<file path="src/rtl/boot_loader_pkg.sv">
// Shared encodings for the byte-serial instruction-memory boot loader.
// Frame: LEN_LO, LEN_HI, N*4 payload bytes, XOR checksum.
package boot_loader_pkg;

  typedef enum logic [2:0] {
    S_LEN_LO = 3'd0,
    S_LEN_HI = 3'd1,
    S_DATA   = 3'd2,
    S_CSUM   = 3'd3,
    S_DONE   = 3'd4,
    S_ERROR  = 3'd5
  } state_t;

  localparam int FRAME_BYTES_PER_WORD = 4;
  localparam int HDR_W = 16;

endpackage

</file>
<file path="src/rtl/byte_word_packer.sv">
// Shifts little-endian bytes into 32-bit words and emits a
// registered one-cycle word strobe with the completed word.
module byte_word_packer
  import boot_loader_pkg::*;
(
  input  logic        clk,
  input  logic        reset,
  input  logic        clear,
  input  logic        byte_vld,
  input  logic [7:0]  byte_in,
  output logic        word_vld,
  output logic [31:0] word
);

  localparam logic [1:0] LAST_IDX =
    2'(FRAME_BYTES_PER_WORD - 1);

  logic [23:0] sh_q, sh_d;
  logic [1:0]  idx_q, idx_d;
  logic        vld_q, vld_d;
  logic [31:0] word_q, word_d;

  always_comb begin
    sh_d   = sh_q;
    idx_d  = idx_q;
    vld_d  = 1'b0;
    word_d = word_q;
    if (clear) begin
      sh_d  = '0;
      idx_d = '0;
    end else if (byte_vld) begin
      if (idx_q == LAST_IDX) begin
        word_d = {byte_in, sh_q};
        vld_d  = 1'b1;
        idx_d  = '0;
      end else begin
        // Oldest byte drifts down to bits 7:0.
        sh_d  = {byte_in, sh_q[23:8]};
        idx_d = idx_q + 2'd1;
      end
    end
  end

  always_ff @(posedge clk or posedge reset) begin
    if (reset) begin
      sh_q   <= '0;
      idx_q  <= '0;
      vld_q  <= 1'b0;
      word_q <= '0;
    end else begin
      sh_q   <= sh_d;
      idx_q  <= idx_d;
      vld_q  <= vld_d;
      word_q <= word_d;
    end
  end

  assign word_vld = vld_q;
  assign word     = word_q;

endmodule

</file>
<file path="src/rtl/imem_boot_loader.sv">
// Frame-parsing boot loader: writes the program image into imem
// and releases cpu_reset once the checksum verifies.
module imem_boot_loader
  import boot_loader_pkg::*;
#(
  parameter int ADDR_W = 8
) (
  input  logic              clk,
  input  logic              reset,
  input  logic              rx_valid,
  input  logic [7:0]        rx_data,
  output logic              rx_ready,
  output logic              imem_we,
  output logic [ADDR_W-1:0] imem_addr,
  output logic [31:0]       imem_wdata,
  output logic              cpu_reset,
  output logic              load_done,
  output logic              load_error,
  output logic [ADDR_W:0]   words_loaded
);

  localparam logic [HDR_W:0] CAP_HDR =
    (HDR_W+1)'(1) << ADDR_W;
  localparam logic [ADDR_W:0] CAP_W =
    (ADDR_W+1)'(1) << ADDR_W;

  state_t              state_q, state_d;
  logic [7:0]          len_lo_q, len_lo_d;
  logic [HDR_W-1:0]    len_q, len_d;
  logic [HDR_W-1:0]    widx_q, widx_d;
  logic [1:0]          bidx_q, bidx_d;
  logic [7:0]          xor_q, xor_d;
  logic [ADDR_W-1:0]   addr_q, addr_d;
  logic [ADDR_W:0]     words_q, words_d;
  logic                cpu_rst_q, cpu_rst_d;
  logic                done_q, done_d;
  logic                err_q, err_d;

  logic             accept;
  logic [HDR_W-1:0] hdr;
  logic             pk_vld;
  logic [31:0]      pk_word;

  assign rx_ready = (state_q != S_DONE) &&
                    (state_q != S_ERROR);
  assign accept   = rx_valid && rx_ready;
  assign hdr      = {rx_data, len_lo_q};

  byte_word_packer u_packer (
    .clk      (clk),
    .reset    (reset),
    .clear    (state_q != S_DATA),
    .byte_vld (accept && (state_q == S_DATA)),
    .byte_in  (rx_data),
    .word_vld (pk_vld),
    .word     (pk_word)
  );

  always_comb begin
    state_d   = state_q;
    len_lo_d  = len_lo_q;
    len_d     = len_q;
    widx_d    = widx_q;
    bidx_d    = bidx_q;
    xor_d     = xor_q;
    addr_d    = addr_q;
    cpu_rst_d = cpu_rst_q;
    done_d    = done_q;
    err_d     = err_q;
    words_d   = words_q;
    if (pk_vld && (words_q != CAP_W))
      words_d = words_q + 1'b1;
    if (accept) begin
      unique case (state_q)
        S_LEN_LO: begin
          len_lo_d = rx_data;
          state_d  = S_LEN_HI;
        end
        S_LEN_HI: begin
          len_d  = hdr;
          widx_d = '0;
          bidx_d = '0;
          xor_d  = '0;
          if (hdr == '0) begin
            state_d = S_CSUM;
          end else if ({1'b0, hdr} > CAP_HDR) begin
            state_d = S_ERROR;
            err_d   = 1'b1;
          end else begin
            state_d = S_DATA;
          end
        end
        S_DATA: begin
          xor_d  = xor_q ^ rx_data;
          bidx_d = bidx_q + 2'd1;
          if (bidx_q == 2'(FRAME_BYTES_PER_WORD - 1)) begin
            // Address registers alongside the packer's word.
            addr_d = widx_q[ADDR_W-1:0];
            widx_d = widx_q + 1'b1;
            if (widx_q == len_q - 1'b1)
              state_d = S_CSUM;
          end
        end
        S_CSUM: begin
          if (rx_data == xor_q) begin
            state_d   = S_DONE;
            done_d    = 1'b1;
            cpu_rst_d = 1'b0;
          end else begin
            state_d = S_ERROR;
            err_d   = 1'b1;
          end
        end
        default: ;
      endcase
    end
  end

  always_ff @(posedge clk or posedge reset) begin
    if (reset) begin
      state_q   <= S_LEN_LO;
      len_lo_q  <= '0;
      len_q     <= '0;
      widx_q    <= '0;
      bidx_q    <= '0;
      xor_q     <= '0;
      addr_q    <= '0;
      words_q   <= '0;
      cpu_rst_q <= 1'b1;
      done_q    <= 1'b0;
      err_q     <= 1'b0;
    end else begin
      state_q   <= state_d;
      len_lo_q  <= len_lo_d;
      len_q     <= len_d;
      widx_q    <= widx_d;
      bidx_q    <= bidx_d;
      xor_q     <= xor_d;
      addr_q    <= addr_d;
      words_q   <= words_d;
      cpu_rst_q <= cpu_rst_d;
      done_q    <= done_d;
      err_q     <= err_d;
    end
  end

  assign imem_we      = pk_vld;
  assign imem_addr    = addr_q;
  assign imem_wdata   = pk_word;
  assign cpu_reset    = cpu_rst_q;
  assign load_done    = done_q;
  assign load_error   = err_q;
  assign words_loaded = words_q;

endmodule
</file>
<file path="config.mk">
export PLATFORM = asap7
export DESIGN_NAME = imem_boot_loader
export DESIGN_NICKNAME = d
export VERILOG_FILES = /design/src/rtl/boot_loader_pkg.sv /design/src/rtl/byte_word_packer.sv /design/src/rtl/imem_boot_loader.sv
export SDC_FILE = /design/constraint.sdc
export NUM_CORES = 1
export LEC_CHECK = 0
export ABC_CLOCK_PERIOD_IN_PS = 2440
export BUFFER_PORTS_ARGS = -buffer_cell BUFx4_ASAP7_75t_R
export CORE_UTILIZATION = 45
export CORNER = WC
export CTS_BUF_LIST = BUFx2_ASAP7_75t_R BUFx4_ASAP7_75t_R BUFx8_ASAP7_75t_R
export DETAILED_ROUTE_END_ITERATION = 7
export HOLD_SLACK_MARGIN = 3.0
export SYNTH_ARGS = -nofsm -noshare
export SYNTH_HDL_FRONTEND = slang
export SYNTH_SLANG_ARGS = --single-unit
</file>
<file path="constraint.sdc">
# times in ps, capacitances in fF
create_clock -name clk -period 2440 [get_ports clk]
set_input_delay 366 -clock clk [delete_from_list [all_inputs] [get_ports clk]]
set_output_delay 366 -clock clk [all_outputs]
set_load 2 [all_outputs]
</file>
<file path="asap7_excerpts/config.mk">
# Excerpt of asap7/config.mk
# A value set with ?= is a default, which the design's own settings replace.
export DONT_USE_CELLS          = *x1p*_ASAP7* *xp*_ASAP7*
export DONT_USE_CELLS          += SDF* ICG*
export MIN_ROUTING_LAYER       ?= M2
export MIN_CLK_ROUTING_LAYER   ?= M4
export MAX_ROUTING_LAYER       ?= M7
</file>
<file path="asap7_excerpts/tech.lef">
# Excerpt of asap7/lef/asap7_tech_1x_201209.lef
LAYER M2
  TYPE ROUTING ;
  DIRECTION HORIZONTAL ;
  WIDTH 0.018 ;
  PITCH 0.045 0.036 ;
END M2
LAYER M3
  TYPE ROUTING ;
  DIRECTION VERTICAL ;
  PITCH 0.036 ;
  WIDTH 0.018 ;
END M3
LAYER M4
  TYPE ROUTING ;
  DIRECTION HORIZONTAL ;
  PITCH 0.048 ;
  WIDTH 0.024 ;
END M4
LAYER M5
  TYPE ROUTING ;
  DIRECTION VERTICAL ;
  PITCH 0.048 ;
  WIDTH 0.024 ;
END M5
LAYER M6
  TYPE ROUTING ;
  DIRECTION HORIZONTAL ;
  PITCH 0.064 ;
  WIDTH 0.032 ;
END M6
LAYER M7
  TYPE ROUTING ;
  DIRECTION VERTICAL ;
  PITCH 0.064 ;
  WIDTH 0.032 ;
  TYPE ROUTING ;
  DIRECTION VERTICAL ;
END M7
# Excerpt of asap7/lef/asap7sc7p5t_28_R_1x_220121a.lef
SITE asap7sc7p5t
  CLASS CORE ;
  SIZE 0.054 BY 0.270 ;
END asap7sc7p5t
</file>
<file path="asap7_excerpts/setRC.tcl">
# Excerpt of asap7/setRC.tcl
# Resistance in kohm and capacitance in fF, per um of wire. Final timing uses extracted values instead.
set_layer_rc -layer M2 -resistance 4.62311E-02 -capacitance 1.84542E-01
set_layer_rc -layer M3 -resistance 3.63251E-02 -capacitance 1.53955E-01
set_layer_rc -layer M4 -resistance 2.03083E-02 -capacitance 1.89434E-01
set_layer_rc -layer M5 -resistance 1.93005E-02 -capacitance 1.71593E-01
set_layer_rc -layer M6 -resistance 1.18619E-02 -capacitance 1.76146E-01
set_layer_rc -layer M7 -resistance 1.25311E-02 -capacitance 1.47030E-01
set_wire_rc -signal -resistance 3.23151E-02 -capacitance 1.73323E-01
set_wire_rc -clock -resistance 5.13971E-02 -capacitance 1.44549E-01
</file>
<file path="asap7_excerpts/cells.lib">
/* Parts of the Liberty data used for synthesis and timing (excerpt, values as in the source). It
   holds, for a selection of cell families, the type with the most instances after synthesis (run
   1). Some cells of the worst setup path after synthesis (run 1) are included. Some of that path's
   arcs have their delay table, in full. Further tables are examples, with their first few index
   points only. Units and nominal conditions, the same in each file, are given once. Other cells,
   attributes and tables are omitted. */
/* asap7/lib/NLDM/asap7sc7p5t_INVBUF_RVT_SS_nldm_220122.lib.gz */
library (asap7sc7p5t_INVBUF_RVT_SS_nldm_211120) {
  delay_model : table_lookup;
  capacitive_load_unit (1,ff);
  leakage_power_unit : "1pW";
  time_unit : "1ps";
  voltage_unit : "1V";
  nom_temperature : 100;
  nom_voltage : 0.63;
  operating_conditions (PVT_0P63V_100C) {
    process : 1;
    temperature : 100;
    voltage : 0.63;
  }
  lu_table_template (delay_template_7x7_x1) {
    variable_1 : input_net_transition;
    variable_2 : total_output_net_capacitance;
  }
  cell (BUFx4f_ASAP7_75t_R) {
    area : 0.11664;
    pin (Y) {
      direction : output;
      function : "A";
      max_capacitance : 184.32;
      timing () {
        related_pin : "A";
        timing_sense : positive_unate;
        timing_type : combinational;
        cell_rise (delay_template_7x7_x1) {
          index_1 ("5, 10, 20, 40, 80, 160, 320");
          index_2 ("2.88, 5.76, 11.52, 23.04, 46.08, 92.16, 184.32");
          values ( \
            "23.232, 28.4829, 38.1523, 56.8489, 93.9605, 167.982, 315.977", \
            "24.9774, 30.2299, 39.8975, 58.6257, 95.7434, 169.793, 317.769", \
            "28.7591, 34.0013, 43.5841, 62.3185, 99.4635, 173.523, 321.518", \
            "35.4443, 40.6857, 50.2583, 69.0199, 106.166, 180.227, 328.227", \
            "44.9828, 50.3963, 60.1132, 78.9645, 116.058, 190.084, 338.048", \
            "58.4166, 64.1339, 74.0234, 92.7523, 129.96, 203.861, 351.877", \
            "76.5729, 82.9155, 93.1392, 111.833, 148.79, 222.927, 371.324" \
          );
        }
      }
    }
    pin (A) {
      direction : input;
      capacitance : 0.948612;
      rise_capacitance : 0.948612;
      fall_capacitance : 0.947817;
    }
  }
  cell (INVx1_ASAP7_75t_R) {
    area : 0.04374;
    leakage_power () {
      value : 707.158;
    }
    pin (Y) {
      direction : output;
      function : "!A";
      max_capacitance : 46.08;
    }
    pin (A) {
      direction : input;
      capacitance : 0.578766;
      rise_capacitance : 0.578766;
      fall_capacitance : 0.578112;
    }
  }
}
/* asap7/lib/NLDM/asap7sc7p5t_OA_RVT_SS_nldm_211120.lib.gz */
library (asap7sc7p5t_OA_RVT_SS_nldm_211120) {
  power_lut_template (power_template_7x7_x1) {
    variable_1 : input_transition_time;
    variable_2 : total_output_net_capacitance;
  }
  cell (OA21x2_ASAP7_75t_R) {
    area : 0.10206;
    leakage_power () {
      value : 2495.68;
    }
    pin (Y) {
      direction : output;
      function : "(A1 * B) + (A2 * B)";
      max_capacitance : 92.16;
      internal_power () {
        related_pin : "B";
        when : "(!A1 * A2)";
        rise_power (power_template_7x7_x1) {
          index_1 ("5, 10");
          index_2 ("1.44, 2.88");
          values ( \
            "0.137654, 0.143701", \
            "0.135728, 0.141562" \
          );
        }
      }
    }
    pin (A1) {
      direction : input;
      capacitance : 0.513005;
      rise_capacitance : 0.508331;
      fall_capacitance : 0.513005;
    }
    pin (A2) {
      direction : input;
      capacitance : 0.542924;
      rise_capacitance : 0.542924;
      fall_capacitance : 0.542145;
    }
    pin (B) {
      direction : input;
      capacitance : 0.531608;
      rise_capacitance : 0.531608;
      fall_capacitance : 0.525547;
    }
  }
}
/* asap7/lib/NLDM/asap7sc7p5t_SEQ_RVT_SS_nldm_220123.lib */
library (asap7sc7p5t_SEQ_RVT_SS_nldm_220123) {
  power_lut_template (passive_power_template_7x1) {
    variable_1 : input_transition_time;
  }
  cell (DFFASRHQNx1_ASAP7_75t_R) {
    area : 0.37908;
    leakage_power () {
      value : 4004.39;
    }
    pin (QN) {
      direction : output;
      function : "IQN";
      max_capacitance : 46.08;
    }
    pin (CLK) {
      direction : input;
      capacitance : 0.433982;
      rise_capacitance : 0.433982;
      fall_capacitance : 0.433396;
      internal_power () {
        when : "(!D * !RESETN * !SETN * !QN)";
        rise_power (passive_power_template_7x1) {
          index_1 ("5, 10");
          values ( \
            "0.212268, 0.210696" \
          );
        }
      }
    }
    pin (D) {
      direction : input;
      capacitance : 0.527811;
      rise_capacitance : 0.527811;
      fall_capacitance : 0.521693;
    }
    pin (RESETN) {
      direction : input;
      capacitance : 0.704025;
      rise_capacitance : 0.704025;
      fall_capacitance : 0.701066;
    }
    pin (SETN) {
      direction : input;
      capacitance : 1.02641;
      rise_capacitance : 1.02641;
      fall_capacitance : 1.0259;
    }
    ff (IQN,IQNN) {
      clear : "!SETN";
      clocked_on : "CLK";
      next_state : "!D";
      preset : "!RESETN";
    }
  }
}
/* asap7/lib/NLDM/asap7sc7p5t_SIMPLE_RVT_SS_nldm_211120.lib.gz */
library (asap7sc7p5t_SIMPLE_RVT_SS_nldm_211120) {
  lu_table_template (delay_template_7x7_x1) {
    variable_1 : input_net_transition;
    variable_2 : total_output_net_capacitance;
  }
  cell (NAND2x1_ASAP7_75t_R) {
    area : 0.08748;
    pin (Y) {
      direction : output;
      function : "(!A) + (!B)";
      max_capacitance : 46.08;
      timing () {
        related_pin : "B";
        timing_sense : negative_unate;
        timing_type : combinational;
        cell_fall (delay_template_7x7_x1) {
          index_1 ("5, 10, 20, 40, 80, 160, 320");
          index_2 ("0.72, 1.44, 2.88, 5.76, 11.52, 23.04, 46.08");
          values ( \
            "9.04854, 12.295, 18.7377, 31.3295, 56.5121, 106.926, 207.685", \
            "10.6959, 13.9157, 20.2713, 32.9274, 58.1465, 108.504, 209.284", \
            "13.6523, 17.3212, 23.6727, 36.3268, 61.5266, 111.892, 212.49", \
            "17.6222, 22.6604, 30.5918, 43.5317, 68.4885, 118.522, 219.377", \
            "22.5577, 29.4689, 40.4363, 56.6554, 82.4762, 132.469, 232.882", \
            "28.3729, 38.0318, 53.0942, 75.6394, 108.877, 159.779, 261.03", \
            "34.65, 47.8183, 68.7592, 99.8869, 144.873, 213.552, 318.866" \
          );
        }
      }
    }
    pin (A) {
      direction : input;
      capacitance : 0.924899;
      rise_capacitance : 0.924899;
      fall_capacitance : 0.89242;
    }
    pin (B) {
      direction : input;
      capacitance : 0.924444;
      rise_capacitance : 0.924352;
      fall_capacitance : 0.924444;
    }
  }
  cell (OR5x2_ASAP7_75t_R) {
    area : 0.13122;
    pin (Y) {
      direction : output;
      function : "(A) + (B) + (C) + (D) + (E)";
      max_capacitance : 92.16;
      timing () {
        related_pin : "E";
        timing_sense : positive_unate;
        timing_type : combinational;
        cell_fall (delay_template_7x7_x1) {
          index_1 ("5, 10, 20, 40, 80, 160, 320");
          index_2 ("1.44, 2.88, 5.76, 11.52, 23.04, 46.08, 92.16");
          values ( \
            "86.5923, 94.7351, 107.345, 127.12, 159.994, 218.649, 331.224", \
            "87.8425, 95.9939, 108.587, 128.456, 161.22, 219.917, 332.49", \
            "89.7898, 97.9336, 110.562, 130.399, 163.196, 221.881, 334.446", \
            "92.9012, 101.055, 113.648, 133.509, 166.313, 224.969, 337.549", \
            "98.0147, 106.168, 118.725, 138.522, 171.342, 230.054, 342.645", \
            "105.283, 113.643, 126.446, 146.529, 179.438, 238.205, 350.76", \
            "113.953, 122.735, 136.151, 156.921, 190.673, 250.225, 363.102" \
          );
        }
      }
    }
    pin (A) {
      direction : input;
      capacitance : 0.482378;
      rise_capacitance : 0.482378;
      fall_capacitance : 0.475361;
    }
    pin (B) {
      direction : input;
      capacitance : 0.432073;
      rise_capacitance : 0.428502;
      fall_capacitance : 0.432073;
    }
    pin (C) {
      direction : input;
      capacitance : 0.430421;
      rise_capacitance : 0.424835;
      fall_capacitance : 0.430421;
    }
    pin (D) {
      direction : input;
      capacitance : 0.432765;
      rise_capacitance : 0.425255;
      fall_capacitance : 0.432765;
    }
    pin (E) {
      direction : input;
      capacitance : 0.470521;
      rise_capacitance : 0.460639;
      fall_capacitance : 0.470521;
    }
  }
}
</file>
Word level (Yosys, flattened, before mapping) --
Index checks and enable logic that the tools add are counted. W data, S select, Z words.
Word-level totals: bits in registers 132, bits of input ports 11, output and inout bits 54, logic and storage cells 83
Cells by class: add/subtract/negate cells 5, magnitude comparators 1, equality and inequality tests 17, muxes and demuxes 23, bitwise logic cells 2, reduce and logical (&&, ||, !) cells 20
Operator list (count):
- $mux W24 | 3
- $pmux W16 S2 | 1
- $add A16 B1 Y16 const B | 1
- $eq A16 B16 Y1 | 1
- $gt A16 B9 Y1 const B | 1
- $logic_not A16 Y1 | 1
- $mux W16 | 1
- $pmux W8 S2 | 1
- $sub A16 B1 Y16 const B | 1
- $mux W3 | 4
- $pmux W3 S4 | 1
- $reduce_and A3 Y1 | 4
- $add A9 B1 Y9 const B | 1
- $ne A9 B9 Y1 const B | 1
- $eq A8 B8 Y1 | 1
- $reduce_and A2 Y1 | 4
- $xor A8 B8 Y8 | 1
- $mux W1 | 7
- $eq A3 B2 Y1 const B | 2
- $mux W2 | 3
- $ne A2 B1 Y1 const B | 3
- $ne A2 B2 Y1 const B | 3
- $ne A3 B3 Y1 const B | 2
- $reduce_bool A2 Y1 | 3
- 12 further kinds | 17

Depth between registers and ports, before layout --
Gate-level depths: netlist (run 1).
depth in word-level cells 6, mapped depth 7, gate-level depth less buffers 6

Hierarchy --
From an unflattened synthesis (run 1), not the netlist that was laid out.
Unflattened totals: cells, all modules 682, area total of the unflattened synthesis 101.827 um^2
By module, submodules not included:
- imem_boot_loader | times used 1, cells an instance 392, area each 59.516 um^2, seq. area each 27.673 um^2
- byte_word_packer | times used 1, cells an instance 290, area each 42.311 um^2, seq. area each 22.366 um^2

Worst setup path before layout (run 1) --
No wires, ideal clock.
path type in2reg, start point input port rx_valid, end point register widx_q[8], setup time 33.9 ps, arrival time 693.8 ps, data required time 2406.1 ps, path slack 1712.3 ps, stages on the path 7, buffers on the path 1, path through BUFx4f NAND2x1 OR2x2 AO211x2 OR5x2 XOR2x2 AND2x2
Between the ends: longest elaborated chain between the ends 2
RTL lines:
- from (decl) | RTL line imem_boot_loader.sv:10 | input logic rx_valid,
- $logic_and A1 B1 Y1 | RTL line imem_boot_loader.sv:46 | assign accept = rx_valid && rx_ready;
- $reduce_and A3 Y1 (no source line)
- to (signal assigned) | RTL line imem_boot_loader.sv:136 | widx_q <= widx_d;
- to (decl) | RTL line imem_boot_loader.sv:30 | logic [HDR_W-1:0] widx_q, widx_d;
Every way passes these cells. A chain may end at the register's enable or synchronous reset.

Final worst setup path (run 1) --
start point input port rx_valid, end point register u_packer.word_q[17] (netlist: u_packer.word[17])
Between the ends: longest elaborated chain between the ends 3
RTL lines:
- $logic_and A1 B1 Y1 | RTL line imem_boot_loader.sv:46
- $logic_and A1 B1 Y1 | RTL line imem_boot_loader.sv:53 | .byte_vld (accept && (state_q == S_DATA)),
- $reduce_and A3 Y1 (no source line)
- to (signal assigned) | RTL line byte_word_packer.sv:54 | word_q <= word_d;
- to (decl) | RTL line byte_word_packer.sv:21 | logic [31:0] word_q, word_d;
Every way passes these cells.

The excerpt's cells in the synthesized netlist (run 1) --
Cells by type:
- DFFASRHQNx1 | count 132, total area 50.039 um^2
- INVx1 | count 76, total area 3.324 um^2
- OA21x2 | count 56, total area 5.715 um^2
- NAND2x1 | count 54, total area 4.724 um^2
- OR5x2 | count 1, total area 0.131 um^2
- BUFx4f | count 1, total area 0.117 um^2
- types not in the excerpt (31) | count 296, total area 32.615 um^2
- all cells | count 616, total area 96.665 um^2

Worst setup path after synthesis (run 1), arc by arc --
No wires, ideal clock.
Launch: path type in2reg, input arrival 366.0 ps
Arcs:
- BUFx4f | pins A -> Y, edge in and out rise -> rise, input slew 0.0 ps, fanout 8, output load 5.17 fF, arc delay 25.7 ps
- NAND2x1 | pins B -> Y, edge in and out rise -> fall, input slew 24.3 ps, fanout 6, output load 3.98 fF, arc delay 30.0 ps
- OR2x2 | pins B -> Y, edge in and out fall -> fall, input slew 45.9 ps, fanout 4, output load 2.89 fF, arc delay 51.7 ps
- AO211x2 | pins B -> Y, edge in and out fall -> fall, input slew 25.2 ps, fanout 7, output load 3.83 fF, arc delay 48.7 ps
- OR5x2 | pins E -> Y, edge in and out fall -> fall, input slew 28.7 ps, fanout 2, output load 1.40 fF, arc delay 90.9 ps
- XOR2x2 | pins B -> Y, edge in and out fall -> rise, input slew 32.5 ps, fanout 1, output load 0.49 fF, arc delay 53.5 ps
- AND2x2 | pins B -> Y, edge in and out rise -> rise, input slew 13.9 ps, fanout 1, output load 0.53 fF, arc delay 27.3 ps
End of the path: arrival time 693.8 ps, data required time 2406.1 ps, path slack 1712.3 ps

==> results.tsv, run 1 <==
metric	value	unit
status	complete, no violations	
slowest_stage	BUFx2	
whs	83.77	ps
maxCapViolCount	0	
postSynthAreaPerCell	0.1569	µm²
ir_drop	388.0	µV
critical_path.cell_chain	BUFx4 > INVx1 > OR3x1 > INVx2 > BUFx2 > OA21x2	
ys_seq_elements	132	
cts_root_buf	BUFx4	
post_cts_resized	0	
ant_nets	0	
clkTransAtPathRegs	27	ps
rsz0062_at_grt	no	
synth_cell_types	37	
cts_tree	done	
synthCells	616	
grt-busiest-layer	M2	
critPathTopFamily	buffers and inverters	
first_iter_violations	118	
tns	0	ps
whs_path_depth	1	
htree_num_levels	4	
power.leakage	1100	nW
p_total	0.1382	mW
areaGrowthSynthToFinish	20.18	%
drive_above_1_share	30.06	%
num_vias	6221	
synth_area	96.67	µm²
worstSetupPathType	primary input to flop	
utilization	55.68	%
io_pins	65	
grt_pass1_vias	5632	
reg2reg_depth	5	
m2_usage	19.66	%
fin_crit	748.2	ps
cts_buffer_depth	2	
m3_usage	15.69	%
finalSetupViolations	0	
yosysWarnings	1	
start_util	46.33	%
grt_util_all_layers	8.079	%
reg2reg_slack	1766	ps
fmax	1336	MHz
hold_buffers	0	
nets	813	
rows	53	
timing.rr.start	state_q[1]	
fin_crit_sh	30.67	%
cts_made_buffers	17	
diodes	0	
gr-total-overflow	0	
insertion_delay	117	ps
slew_violations	0	
power.density	1190	nW/µm²
worst-path-buf-inv	4	
die_w	16.66	µm
grt.m4_usage	2.228	%
die-area	277.4	µm²
drt_first_pass_iters	3	
place_hpwl	1261	µm
yosysSeqAreaShare	51.76	%
die_h	16.66	µm
wl_per_cell	1.959	µm
worstMarginPinSlew	272.1	ps
portBuffers	64	
slowest_delay	143	ps
cp.arrival	827	ps
grt_max_degree	85	
routabilityCongestion	0.5253	
grt_pass1_wl	2904	µm
fill_cells	1101	
final_cell_mix	DFFASRHQNx1 (132), TIEHIx1 (132), INVx1 (74), BUFx4 (65), OA21x2 (56)	
setup.worst_path.end_class	flop	
vias_per_cell	6.755	
hp-start	load_done	
cts.sinks	132	
finalWirelength	1804	µm
crit_fanout	37	
slew_headroom	14.96	%
core	208.6	µm²
cts_setup_buffers	0	
crit_required	2518	ps
rr_endpoint	u_packer.word[17]	
hold_class	flop to flop	
drc	0	
startpoint_type	primary input	
fin_skew	8.245	ps
hold_viol_final	0	
holdPathEnd	load_done	
state kept, by name, indices dropped and copies added (netlist names):
signal             cells
bidx_q                 2
cpu_reset              1
imem_addr              8
len_lo_q               8
len_q                 16
load_done              1
load_error             1
state_q                3
u_packer.idx_q         2
u_packer.sh_q         24
u_packer.word         32
u_packer.word_vld      1
widx_q                16
words_loaded           9
xor_q                  8
synthesized netlist by cell type, drive strengths merged:
library cell | number | area, µm²
AO32 | 1 | 0.1166
AOI211 | 1 | 0.1750
OR5 | 5 | 0.5978
AND4 | 11 | 1.123
AOI21 | 14 | 1.633
OR3 | 17 | 1.487
AND5 | 6 | 0.8748
XOR2 | 16 | 2.566
XNOR2 | 31 | 4.972
AO31 | 1 | 0.2333
BUF | 31 | 2.435
NOR3 | 3 | 0.4811
AO211 | 2 | 0.4666
NOR2 | 16 | 1.400
OAI21 | 17 | 1.983
OAI22 | 16 | 2.333
OR4 | 9 | 0.9477
NAND2 | 55 | 4.870
OA21 | 56 | 5.715
AND3 | 39 | 3.426
AO21 | 29 | 2.537
TIEHI | 1 | 0.04374
OA211 | 1 | 0.1166
DFFASRHQN | 132 | 50.04
INV | 77 | 3.412
OR2 | 12 | 1.079
OA22 | 2 | 0.2916
AND2 | 15 | 1.312
metal layers:
| layer | part of all wire [%] | wire length, µm | vias to the layer above |
|---|---|---|---|
| M1 | - | - | 2287 |
| M2 | 40 | 727 | 3574 |
| M3 | 50 | 897 | 304 |
| M4 | 7.4 | 134 | 56 |
| M5 | 2.5 | 45 | 0 |
| M6 | 0 | 0 | 0 |
| M7 | 0 | 0 | - |
power by group:
| group | internal, mW | leakage (nW) | switching (mW) |
|---|---|---|---|
| sequential | 0.0475 | 299 | 0.0102 |
| clock | 0.0214 | 82.6 | 0.0234 |
| combinational | 0.0207 | 718 | 0.0140 |
cell type report:
class | count | area (µm²) | area share [%]
flip-flops and latches | 132 | 50.04 | 43.07
multi-input cells | 375 | 40.75 | 35.08
repair buffers | 67 | 6.823 | 5.874
tie cells | 132 | 5.774 | 4.970
inverters | 77 | 3.470 | 2.987
clock inverters | 15 | 3.324 | 2.861
well taps | 106 | 3.091 | 2.661
clock buffers | 17 | 2.901 | 2.497
worst max-delay path by stage:
stage	startpoint	to	slack (ps)	cells past startpoint
final	rx_valid	u_packer.word[17]	1692	6
after global routing	state_q[1]	rx_ready	1677	2
after CTS	state_q[1]	rx_ready	1692	2
after detailed placement	rx_valid	u_packer.word[30]	1587	6
after global placement	rx_valid	u_packer.word[1]	1595	6
after floorplan	reset	cpu_reset	1271	1
cell families (layout without fill, tap and decap cells):
group / Yosys count / after routing / synth area share (%)
AOI/OAI and AO/OA: 140 / 140 / 16.14
xor gates and xnor gates: 47 / 47 / 7.798
buffers and inverters: 108 / 176 / 6.048
DFF: 132 / 132 / 51.76
other: 1 / 132 / 0.04525
and+or+nand+nor: 188 / 188 / 18.21
stage by stage:
| step | worst slack [ps] | area [µm²] | instances |
|---|---|---|---|
| final | 1692 | 116.2 | 921 |
| after global placement | 1595 | 109.9 | 889 |
| after detailed placement | 1587 | 109.9 | 889 |
| after floorplan | 1271 | 102.4 | 747 |
| after CTS | 1692 | 116.2 | 921 |
| after global routing | 1677 | 116.2 | 921 |
(Power assumes the default switching activity.)
==> run 2: changes to the inputs <==
Settings changed: ABC_AREA from default to 1, ABC_CLOCK_PERIOD_IN_PS 2440 to 610, PLACE_DENSITY from default to 0.67.
Clock period 2440 ps to 610 ps, I/O delays scaled along.
==> results.tsv, run 2 <==
metric	value	unit	change
slowest_stage	DFFASRHQNx1		
synth_fa_ha_area_share	0	%	unchanged
wl_m2	751	µm	+3.3%
rsz0062_at_grt	no		
first_iter_violations	153		+30%
finalWirelength	1765	µm	-2.2%
finalSetupViolations	0		unchanged
p_int	0.2488	mW	+180%
synthTopCellsByArea	DFFASRHQNx1 (49%), NOR2x1 (7.8%), INVx1 (5.8%)		
gr-total-overflow	0		unchanged
grt_util_all_layers	7.814	%	-0.26 points
fin_crit_sh	90.79	%	
cts_made_buffers	17		unchanged
ir_drop	1502	µV	+290%
areaGrowthSynthToFinish	17.82	%	
grt_max_degree	66		-22%
slowest_delay	127	ps	-16 ps
grt_pass1_wl	2898	µm	-0.21%
wl_per_cell	1.756	µm	-10%
p_comb_share	8.0	%	-18 points
cts_buffer_depth	2		unchanged
power.leakage	1202	nW	+9.3%
startpoint_type	flop		
fin_skew	9.069	ps	+0.8236 ps
dpl.cell_count	973		+9.4%
drc	0		unchanged
nets	893		+9.8%
tns	0	ps	unchanged
maxCapViolCount	0		unchanged
cp.arrival	636	ps	-190 ps
slew_violations	0		unchanged
clkTransAtPathRegs	27	ps	about the same
fill_cells	1206		+9.5%
drt_first_pass_iters	3		unchanged
routed-wl-m3	854	µm	-4.8%
cts_setup_buffers	0		unchanged
hold_buffers	0		unchanged
dr_wl_m4	121	µm	-9.7%
start_util	45.53	%	-0.80 points
worstSetupPathType	flop to flop		
critical_path.cell_chain	AND3x4 > AND2x4 > NOR2x2 > NOR2x2 > AND2x4 > NAND2x2 > NOR2x1 > INVx1 > NAND2x1 > AND3x2		
insertion_delay	116	ps	about the same
regArea	50.04	µm²	unchanged
whs	24.06	ps	-59.72 ps
synthArstFlopShare	100.0	%	unchanged
synth_xor_area_share	5.074	%	-2.7 points
critPathTopFamily	simple AND/OR/NAND/NOR gates		
die_h	16.99	µm	+2.0%
cts_tree	done		
synth_cell_types	33		-11%
ys.flop_type	DFFASRHQNx1		
switching_power	0.1115	mW	+130%
vias_per_cell	6.275		-7.1%
num_vias	6306		+1.4%
worstMarginPinSlew	226.8	ps	-45.36 ps
core	222.1	µm²	+6.5%
utilization	53.65	%	-2.0 points
die_w	16.99	µm	+2.0%
die-area	288.7	µm²	+4.1%
synthCells	708		+15%
cts_root_buf	BUFx4		
fmax	1806	MHz	
yosys.cell_count.top_type	INVx1		
htree_num_levels	4		unchanged
swShare	30.84	%	-3.6 points
status	complete, no violations		
ant_nets	0		unchanged
grt_pass1_vias	5799		+3.0%
yosysSeqAreaShare	49.47	%	-2.3 points
stdcell_count	1005		+9.1%
diodes	0		unchanged
yosysTopAreaCellShare	49.47	%	-2.3 points
synth_comb_area_leader	simple AND/OR/NAND/NOR gates		
crit_required	693	ps	-1826 ps
synth-simple-area-share	20.99	%	+2.8 points
rows	55		+3.8%
cts.sinks	132		unchanged
portBuffers	64		unchanged
setup.worst_path.end_class	flop		
crit_fanout	31		-16%
p_seq_share	41.7	%	-0.2 points
postSynthAreaPerCell	0.1429	µm²	-9.0%
synth_compound_area_share	15.05	%	-1.1 points
worst-path-buf-inv	1		-3
hold_viol_final	0		unchanged
ys_seq_elements	132		unchanged
place_hpwl	1279	µm	+1.4%
fin_crit	553.8	ps	
io_pins	65		unchanged
yosysWarnings	1		unchanged
power.density	3033	nW/µm²	+150%
drive_above_1_share	20.56	%	-9.5 points
multi_input_area	41.58	µm²	+2.0%
synth_top_cell_by_area	DFFASRHQNx1		
final_cell_mix	INVx1 (132), DFFASRHQNx1 (132), TIEHIx1 (132), NOR2x1 (90)		
clockPowerShare	50.3	%	+18 points
synth_area	101.1	µm²	+4.6%
post_cts_resized	0		unchanged
slew_headroom	29.14	%	+14 points
hold_class	primary input to async pin		
largest_register_ffs	32		unchanged
routabilityCongestion	0.5397		+2.7%
synthTopCellsByCount	INVx1 (133), DFFASRHQNx1 (132), NOR2x1 (90)		
p_total	0.3614	mW	+160%
## run 2: changes by cell type after synthesis, sizes merged, moves of 13 or more
cell and change:
OA21 -41, XNOR2 -23, BUF +16, INV +59, AO32 +23, AND3 -17
NAND3 +13, NOR2 +79, AO21 +36
## run 2: logic make-up after synthesis
logic type,after synthesis
other cells,1
buf+inv,183
flops,132
xor+xnor,32
compound gates,146
simple gates,214
## run 2: path summary, 6_finish.rpt
check                      startpoint           endpoint  slack [ps]  cells past startpoint
min reg2reg                 load_done          load_done          82                      1
max reg2reg                state_q[2]          widx_q[9]          56                     10
min                             reset       imem_addr[5]          24                      2
min in group clk           rx_data[7]  u_packer.word[31]          27                      2
max                        state_q[2]          widx_q[9]          56                     10
max in group asynchronous       reset        len_lo_q[5]         404                      3
## run 2: per-layer routing
metal / up-vias / global-route usage [%] / share of wire (%)
M7: - / 0 / 0
M6: 0 / 0 / 0
M5: 0 / 1.980 / 2.1
M4: 43 / 2.049 / 6.9
M3: 252 / 15.18 / 48
M2: 3575 / 19.23 / 43
M1: 2436 / - / -
## run 2: area by class of cell
cell class / instances / share of cell area (%)
sequential: 132 / 41.99
clock inverter: 13 / 1.725
clock buffer: 19 / 2.729
inverter: 136 / 5.078
tie: 132 / 4.845
multi-input combinational: 392 / 34.90
timing repair buffer: 71 / 6.044
tap: 110 / 2.692
## run 2: power groups by stage
| stage | clock [mW] | combinational [mW] | sequential [mW] |
|---|---|---|---|
| finish | 0.182 | 0.0289 | 0.151 |
| global route | 0.191 | 0.0309 | 0.151 |
| CTS | 0.185 | 0.0288 | 0.151 |
| detailed placement | 0 | 0.0288 | 0.154 |
| global placement | 0 | 0.0286 | 0.154 |
| floorplan | 0 | 0.0240 | 0.154 |
## run 2: worst reg2reg max path, stage by stage (launching register included)
cell         delay [ps]
DFFASRHQNx1         127
AND3x4               67
AND2x4               62
NOR2x2               50
NOR2x2               44
AND2x4               43
NAND2x2              17
NOR2x1               24
INVx1                24
NAND2x1              19
AND3x2               43
## run 2: metrics by stage
stage          setup slack, ps  instance area [µm²]
3_5_place_dp             60.44                113.9
4_1_cts                  55.23                119.2
5_1_grt                  35.69                119.2
6_report                 56.19                119.2
2_1_floorplan            91.71                106.9
3_3_place_gp             65.85                113.9
